**config.mk**
```make
export PLATFORM = asap7
export DESIGN_NAME = vga_axil2native
export DESIGN_NICKNAME = d
export VERILOG_FILES = /design/src/rtl/vga_axil_pkg.sv /design/src/rtl/vga_axil_wr_collect.sv /design/src/rtl/vga_axil2native.sv
export SDC_FILE = /design/constraint.sdc
export NUM_CORES = 1
export LEC_CHECK = 0
export BUFFER_PORTS_ARGS = -buffer_cell BUFx2_ASAP7_75t_R
export CAP_MARGIN = 20
export CORE_MARGIN = 0.75
export CORE_UTILIZATION = 44
export CORNER = TC
export DETAILED_ROUTE_END_ITERATION = 12
export PLACE_DENSITY = 0.7
export SETUP_SLACK_MARGIN = 15.0
export SYNTH_ARGS = -nofsm -noshare
export SYNTH_HDL_FRONTEND = slang
export SYNTH_SLANG_ARGS = --single-unit
```
**constraint.sdc**
```tcl
# times in ps, capacitances in fF
create_clock -name clk -period 650 [get_ports clk]
set_input_delay 32.5 -clock clk [delete_from_list [all_inputs] [get_ports clk]]
set_output_delay 32.5 -clock clk [all_outputs]
set_load 1 [all_outputs]
```
**src/rtl/vga_axil_pkg.sv**
```systemverilog
// -----------------------------------------------------------------------------
// vga_axil_pkg
// Shared types for the VGA AXI4-Lite slave front end:
//   axil_addr_t / axil_data_t / axil_strb_t : AXI-Lite bus fields
//   native_addr_t                           : native-side word address
//   axil_resp_e                             : AXI response codes used here
//   bridge_state_e                          : transaction sequencer states
//   prio_e                                  : read/write arbitration priority
// -----------------------------------------------------------------------------
package vga_axil_pkg;

  localparam int VGA_AXIL_AW   = 32;
  localparam int VGA_AXIL_DW   = 32;
  localparam int VGA_NATIVE_AW = 10;

  typedef logic [VGA_AXIL_AW-1:0]   axil_addr_t;
  typedef logic [VGA_AXIL_DW-1:0]   axil_data_t;
  typedef logic [VGA_AXIL_DW/8-1:0] axil_strb_t;
  typedef logic [VGA_NATIVE_AW-1:0] native_addr_t;

  typedef enum logic [1:0] {
    OKAY   = 2'b00,
    SLVERR = 2'b10
  } axil_resp_e;

  typedef enum logic [2:0] {
    IDLE    = 3'd0,
    WR_EXEC = 3'd1,
    WR_RESP = 3'd2,
    RD_EXEC = 3'd3,
    RD_WAIT = 3'd4,
    RD_RESP = 3'd5
  } bridge_state_e;

  typedef enum logic {
    PRIO_WRITE = 1'b0,
    PRIO_READ  = 1'b1
  } prio_e;

  // A write is only performed on the native side when every byte lane is set.
  function automatic logic strb_full(input axil_strb_t strb);
    return &strb;
  endfunction

endpackage

```
**src/rtl/vga_axil_wr_collect.sv**
```systemverilog
// -----------------------------------------------------------------------------
// vga_axil_wr_collect
// Collects the AXI-Lite AW and W channels, which may complete in either order
// or together, into one joined write request.
//   clk, rst            : clock, synchronous active-high reset
//   accept              : sequencer allows AW/W handshakes this cycle
//   clr                 : drop both held halves (write response accepted)
//   s_aw*, s_w*         : AXI-Lite write address / data channels
//   aw_hold, w_hold     : which halves are currently held
//   req_join            : both halves are held or complete on this edge
//   req_addr            : held byte address, bits [AW-1:2]
//   req_data, req_strb  : held write data and strobes
// -----------------------------------------------------------------------------
module vga_axil_wr_collect
  import vga_axil_pkg::*;
#(
  parameter int AXIL_AW = 32
) (
  input  logic               clk,
  input  logic               rst,
  input  logic               accept,
  input  logic               clr,
  input  logic [AXIL_AW-1:0] s_awaddr,
  input  logic               s_awvalid,
  output logic               s_awready,
  input  axil_data_t         s_wdata,
  input  axil_strb_t         s_wstrb,
  input  logic               s_wvalid,
  output logic               s_wready,
  output logic               aw_hold,
  output logic               w_hold,
  output logic               req_join,
  output logic [AXIL_AW-3:0] req_addr,
  output axil_data_t         req_data,
  output axil_strb_t         req_strb
);

  logic aw_hs;
  logic w_hs;

  // Byte-lane bits never reach the native word address.
  logic unused_awaddr_lsb;
  assign unused_awaddr_lsb = ^s_awaddr[1:0];

  assign s_awready = accept && !aw_hold && !rst;
  assign s_wready  = accept && !w_hold && !rst;
  assign aw_hs     = s_awvalid && s_awready;
  assign w_hs      = s_wvalid && s_wready;

  // Lets the sequencer leave IDLE on the same edge the last half arrives.
  assign req_join  = (aw_hold || aw_hs) && (w_hold || w_hs);

  always_ff @(posedge clk) begin
    if (rst) begin
      aw_hold  <= 1'b0;
      w_hold   <= 1'b0;
      req_addr <= '0;
      req_data <= '0;
      req_strb <= '0;
    end else if (clr) begin
      aw_hold <= 1'b0;
      w_hold  <= 1'b0;
    end else begin
      if (aw_hs) begin
        aw_hold  <= 1'b1;
        req_addr <= s_awaddr[AXIL_AW-1:2];
      end
      if (w_hs) begin
        w_hold   <= 1'b1;
        req_data <= s_wdata;
        req_strb <= s_wstrb;
      end
    end
  end

endmodule

```
**src/rtl/vga_axil2native.sv**
```systemverilog
// -----------------------------------------------------------------------------
// vga_axil2native
// AXI4-Lite slave front end of the VGA register/framebuffer path. Executes one
// AXI-Lite transaction at a time as a single native strobe.
//   clk, rst               : clock, synchronous active-high reset
//   s_aw*/s_w*/s_b*        : AXI-Lite write address, data, response channels
//   s_ar*/s_r*             : AXI-Lite read address and data channels
//   addr_write, data2native, write_en : native write (one-clock strobe)
//   addr_read, read_en_sync           : native read (one-clock strobe)
//   data2axil              : native read data, valid the cycle after the strobe
// Reads and writes arbitrate round-robin when both arrive in the same cycle.
// -----------------------------------------------------------------------------
module vga_axil2native
  import vga_axil_pkg::*;
#(
  parameter int AXIL_AW   = 32,
  parameter int AXIL_DW   = 32,
  parameter int NATIVE_AW = 10
) (
  input  logic                   clk,
  input  logic                   rst,
  input  logic [AXIL_AW-1:0]     s_awaddr,
  input  logic                   s_awvalid,
  output logic                   s_awready,
  input  logic [AXIL_DW-1:0]     s_wdata,
  input  logic [AXIL_DW/8-1:0]   s_wstrb,
  input  logic                   s_wvalid,
  output logic                   s_wready,
  output logic [1:0]             s_bresp,
  output logic                   s_bvalid,
  input  logic                   s_bready,
  input  logic [AXIL_AW-1:0]     s_araddr,
  input  logic                   s_arvalid,
  output logic                   s_arready,
  output logic [AXIL_DW-1:0]     s_rdata,
  output logic [1:0]             s_rresp,
  output logic                   s_rvalid,
  input  logic                   s_rready,
  output logic [NATIVE_AW-1:0]   addr_write,
  output logic [AXIL_DW-1:0]     data2native,
  output logic                   write_en,
  output logic [NATIVE_AW-1:0]   addr_read,
  output logic                   read_en_sync,
  input  logic [AXIL_DW-1:0]     data2axil
);

  bridge_state_e state, state_next;
  prio_e         prio;

  logic               aw_hold, w_hold, req_join;
  logic [AXIL_AW-3:0] req_addr;
  axil_data_t         req_data;
  axil_strb_t         req_strb;
  logic               wr_accept, wr_clr;
  logic               none_held, conflict, in_idle;
  logic               ar_hs;
  logic [AXIL_AW-3:0] ar_addr_q;
  logic               wr_in_range, wr_ok, rd_in_range;
  axil_resp_e         bresp_q, rresp_q;

  logic unused_araddr_lsb;
  assign unused_araddr_lsb = ^s_araddr[1:0];

  // ---------------------------------------------------------------------------
  // Arbitration: a fresh write and a fresh read in the same cycle are granted
  // according to prio; once either write half is held, reads wait.
  // ---------------------------------------------------------------------------
  assign in_idle   = (state == IDLE);
  assign none_held = !aw_hold && !w_hold;
  assign conflict  = none_held && s_arvalid && (s_awvalid || s_wvalid);
  assign wr_accept = in_idle && !(conflict && (prio == PRIO_READ));
  assign s_arready = in_idle && none_held && !rst && !(conflict && (prio == PRIO_WRITE));
  assign ar_hs     = s_arvalid && s_arready;

  vga_axil_wr_collect #(
    .AXIL_AW (AXIL_AW)
  ) u_wr_collect (
    .clk       (clk),
    .rst       (rst),
    .accept    (wr_accept),
    .clr       (wr_clr),
    .s_awaddr  (s_awaddr),
    .s_awvalid (s_awvalid),
    .s_awready (s_awready),
    .s_wdata   (s_wdata),
    .s_wstrb   (s_wstrb),
    .s_wvalid  (s_wvalid),
    .s_wready  (s_wready),
    .aw_hold   (aw_hold),
    .w_hold    (w_hold),
    .req_join  (req_join),
    .req_addr  (req_addr),
    .req_data  (req_data),
    .req_strb  (req_strb)
  );

  // Address decode on the held word addresses (byte lanes already dropped).
  assign wr_in_range = (req_addr[AXIL_AW-3:NATIVE_AW] == '0);
  assign wr_ok       = wr_in_range && strb_full(req_strb);
  assign rd_in_range = (ar_addr_q[AXIL_AW-3:NATIVE_AW] == '0);

  assign addr_write  = req_addr[NATIVE_AW-1:0];
  assign data2native = req_data;
  assign addr_read   = ar_addr_q[NATIVE_AW-1:0];
  assign s_bresp     = bresp_q;
  assign s_rresp     = rresp_q;

  always_ff @(posedge clk) begin
    if (rst) state <= IDLE;
    else     state <= state_next;
  end

  always_comb begin
    state_next   = state;
    write_en     = 1'b0;
    read_en_sync = 1'b0;
    s_bvalid     = 1'b0;
    s_rvalid     = 1'b0;
    wr_clr       = 1'b0;
    case (state)
      IDLE: begin
        if (ar_hs)         state_next = RD_EXEC;
        else if (req_join) state_next = WR_EXEC;
      end
      WR_EXEC: begin
        write_en   = wr_ok && !rst;
        state_next = WR_RESP;
      end
      WR_RESP: begin
        s_bvalid = 1'b1;
        if (s_bready) begin
          wr_clr     = 1'b1;
          state_next = IDLE;
        end
      end
      RD_EXEC: begin
        read_en_sync = rd_in_range && !rst;
        state_next   = RD_WAIT;
      end
      RD_WAIT: state_next = RD_RESP;
      RD_RESP: begin
        s_rvalid = 1'b1;
        if (s_rready) state_next = IDLE;
      end
      default: state_next = IDLE;
    endcase
  end

  // ---------------------------------------------------------------------------
  // Response registers: write response settles in WR_EXEC, read data is taken
  // from the native side in RD_WAIT (one cycle after the read strobe).
  // ---------------------------------------------------------------------------
  always_ff @(posedge clk) begin
    if (rst) begin
      prio      <= PRIO_WRITE;
      ar_addr_q <= '0;
      s_rdata   <= '0;
      bresp_q   <= OKAY;
      rresp_q   <= OKAY;
    end else begin
      if (ar_hs) ar_addr_q <= s_araddr[AXIL_AW-1:2];
      if (state == WR_EXEC) bresp_q <= wr_ok ? OKAY : SLVERR;
      if (state == RD_WAIT) begin
        s_rdata <= rd_in_range ? data2axil : '0;
        rresp_q <= rd_in_range ? OKAY : SLVERR;
      end
      if (state == WR_RESP && s_bready) prio <= PRIO_READ;
      if (state == RD_RESP && s_rready) prio <= PRIO_WRITE;
    end
  end

endmodule

```
==> impl_metrics.tcl <==
set metrics [dict create \
    cts_tree "done" \
    critical_path_required_ps 717 \
    final_cell_count_no_fill 1153 \
    fin_crit_sh_pct 56.52 \
    worst_pin_slew_ps 271.6 \
    hpwlAfterDp_mm 1.199 \
    track_usage_pct 9.853 \
    grt_max_degree 73 \
    rrSetupSlack_ps 283 \
    cts.sinks 136 \
    whs_endpoint "s_rdata[2]$_SDFFE_PP0P_" \
    routedWlPerCell_um 1.655 \
    hold_depth 4 \
    fin_total_pwr_mw 0.8684 \
    hp-start "data2axil[2]" \
    ys_ff_latch 136 \
    initial_utilization_pct 44.98 \
    gp_congestion 0.5761 \
    drt-initial-drc-count 186 \
    max_slew_margin_pct 15.12 \
    drt_drc_violations_left 0 \
    cts_max_level 4 \
    die-area_um2 232.8 \
    clk_latency_ps 83 \
    drive_gt1_share_pct 61.25 \
    finalMaxSlewViolations 0 \
    period_needed_ps 367.4 \
    use_m2_pct 20.87 \
    synth_cell_types 29 \
    die_w_um 15.26 \
    seq_area_frac_synth_pct 47.62 \
    yosys_warnings 1 \
    regToRegEndpoint "state[1]$_SDFFE_PP0P_" \
    critPathMaxStageDelay_ps 130 \
    die_h_um 15.26 \
    min_path_type "in2reg" \
    end_kind "register" \
    numCtsBuffers 17 \
    p_int_mw 0.6417 \
    pwr-share-seq_pct 39.5 \
    power_density_nw_per_um2 7190 \
    place_inst 879 \
    fmax_ghz 2.722 \
    wl_m2_um 678 \
    avgSynthCellArea_um2 0.1348 \
    reg2reg_from "state[2]$_SDFFE_PP0P_" \
    setup_viol_count_final 0 \
    path_max_fanout 62 \
    whs_ps 3.563 \
    worstPathArrival_ps 434 \
    max_cap_violations 0 \
    rows 50 \
    clockRootBuffer "BUFx4" \
    grt_use_m4_pct 4.172 \
    cts_setup_buffers 0 \
    m3_length_um 914 \
    rsz0062_at_grt "false" \
    num_vias 7043 \
    outcome "finished clean" \
    grt_pass1_wl_mm 2.988 \
    tns_ps 0 \
    diodes 0 \
    power.switching_mw 0.2266 \
    first_global_vias 6863 \
    routed_via_density 6.108 \
    grt-busiest-layer "M2" \
    peakVddDrop_mv 2.417 \
    synth_top_cell_area_share_pct 47.62 \
    routed-wl-m4_um 215 \
    worstSetupStartpointType "register" \
    cp_slowest_cell "OR4x2" \
    nNetsFinal 1179 \
    cellLeakagePower_nw 113.1 \
    port_buffers 227 \
    critical_path_buf_inv_count 0 \
    ant_nets 0 \
    synthTopCellsByArea "DFFHQNx1, OA211x2, NAND2x1" \
    wl_mm 1.908 \
    core_um2 185.2 \
    rr_worst_depth 4 \
    ios 234 \
    m3_usage_pct 18.92 \
    synthesis.area_um2 83.28 \
    hold_viol 0 \
    clock_path_buffers 2 \
    power_frac_clock_pct 34.8 \
    syn-instance-count 618 \
    synth_largest_area_cell "DFFHQNx1" \
    final.setup_skew_ps 5.671 \
    clk_pin_slew_ps 15 \
    p_sw_share_pct 26.09 \
    drt_pre_antenna_iters 4 \
    p_comb_share_pct 25.8 \
    crit_family "simple AND/OR/NAND/NOR gates" \
    overflow 0 \
    syn_to_final_growth_pct 45.03 \
    critical_path_class "reg2reg" \
    path_cells "NAND3x1 -> OR4x2 -> OA211x2 -> NOR2x1" \
]
logic make-up (layout without fill, tap and decap cells):
kind of cell | count (synthesis) | in the layout | synth area share [%]
AO/OA/AOI/OAI | 142 | 142 | 20.76
buffers and inverters | 167 | 601 | 12.82
other | 1 | 2 | 0.05252
AND/OR/NAND/NOR | 172 | 172 | 18.75
flip-flops | 136 | 136 | 47.62
through the flow:
stage / utilization [%] / instance area [µm²] / setup slack [ps]
after floorplan: - / 83.32 / 384.1
after global placement: 52.19 / 96.64 / 286.1
after detailed placement: 52.19 / 96.64 / 276.8
after CTS: 62.91 / 116.5 / 278.8
after global routing: 65.23 / 120.8 / 262.3
final: 65.23 / 120.8 / 282.6
sequential cells by signal, summed over array words and instances (netlist names):
name / flops
ar_addr_q: 30
u_wr_collect.aw_hold: 1
u_wr_collect.w_hold: 1
state: 3
u_wr_collect.req_addr: 30
s_rdata: 32
s_rresp: 1
prio: 1
s_bresp: 1
u_wr_collect.req_strb: 4
u_wr_collect.req_data: 32
layout make-up:
class	instances	area [µm²]
Tie cell	2	0.08748
Sequential cell	136	39.66
Clock buffer	29	6.182
Multi-Input combinational cell	314	32.91
Clock inverter	3	0.3208
Timing Repair Buffer	472	34.45
Fill cell	912	64.39
Inverter	97	4.257
Tap cell	100	2.916
what timing repair did:
action / CTS / global route
hold buffers: 183 / 59
resized for setup: 0 / 0
endpoints found under the hold margin: 136 / 44
power by group through the flow:
stage	sequential [mW]	clock, mW	combinational, mW
after floorplan	0.345	0	0.176
after global placement	0.350	0	0.194
after detailed placement	0.350	0	0.197
after CTS	0.343	0.305	0.216
after global routing	0.345	0.312	0.236
final	0.343	0.302	0.224
worst register-to-register path: cells and delay by family (launching register included):
kind,cells,stage delay [ps]
simple gates,3,164
flops,1,83
compound gates,1,104
cell usage after synthesis:
cell,count
INVx1,97
OA211x2,97
AND2x2,34
AO21x1,2
NOR2x1,7
BUFx2,51
OR4x2,1
OR3x1,3
TIELOx1,1
AND5x1,4
OR5x2,1
AOI21x1,2
OAI21x1,2
AND3x1,6
AO221x1,1
NAND3x1,2
DFFHQNx1,136
BUFx3,7
BUFx6f,9
OA31x2,2
OR2x2,2
OA21x2,2
AND4x1,9
AOI211x1,2
NOR3x1,1
AND4x2,1
AO22x1,32
BUFx12f,3
NAND2x1,101
cell usage in the layout, fill, tap and decap left out, types with 5 or more instances in the layout:
master and instances:
BUFx2 470, INVx1 96, AND2x2 34, NOR2x1 7, DFFHQNx1 136, AND3x1 6, OA211x2 97, BUFx4f 5
NAND2x1 101, AND4x1 9, BUFx10 18, AO22x1 32
layer usage:
metal  up-vias  share of wire [%]
M7           -                  0
M6           0                  0
M5           0                5.2
M4         149                 11
M3         490                 48
M2        3539                 36
M1        2865                  -
worst max path at each step:
stage | cells after the start | startpoint | endpoint
after global routing | 4 | state[2]$_SDFFE_PP0P_ | state[1]$_SDFFE_PP0P_
after CTS | 4 | state[2]$_SDFFE_PP0P_ | state[1]$_SDFFE_PP0P_
after global placement | 4 | state[2]$_SDFFE_PP0P_ | state[1]$_SDFFE_PP0P_
final | 4 | state[2]$_SDFFE_PP0P_ | state[1]$_SDFFE_PP0P_
after floorplan | 7 | u_wr_collect.aw_hold$_SDFFE_PP0P_ | u_wr_collect.req_strb[2]$_SDFFE_PP0P_
after detailed placement | 4 | state[2]$_SDFFE_PP0P_ | state[1]$_SDFFE_PP0P_
(Power assumes the default switching activity.)
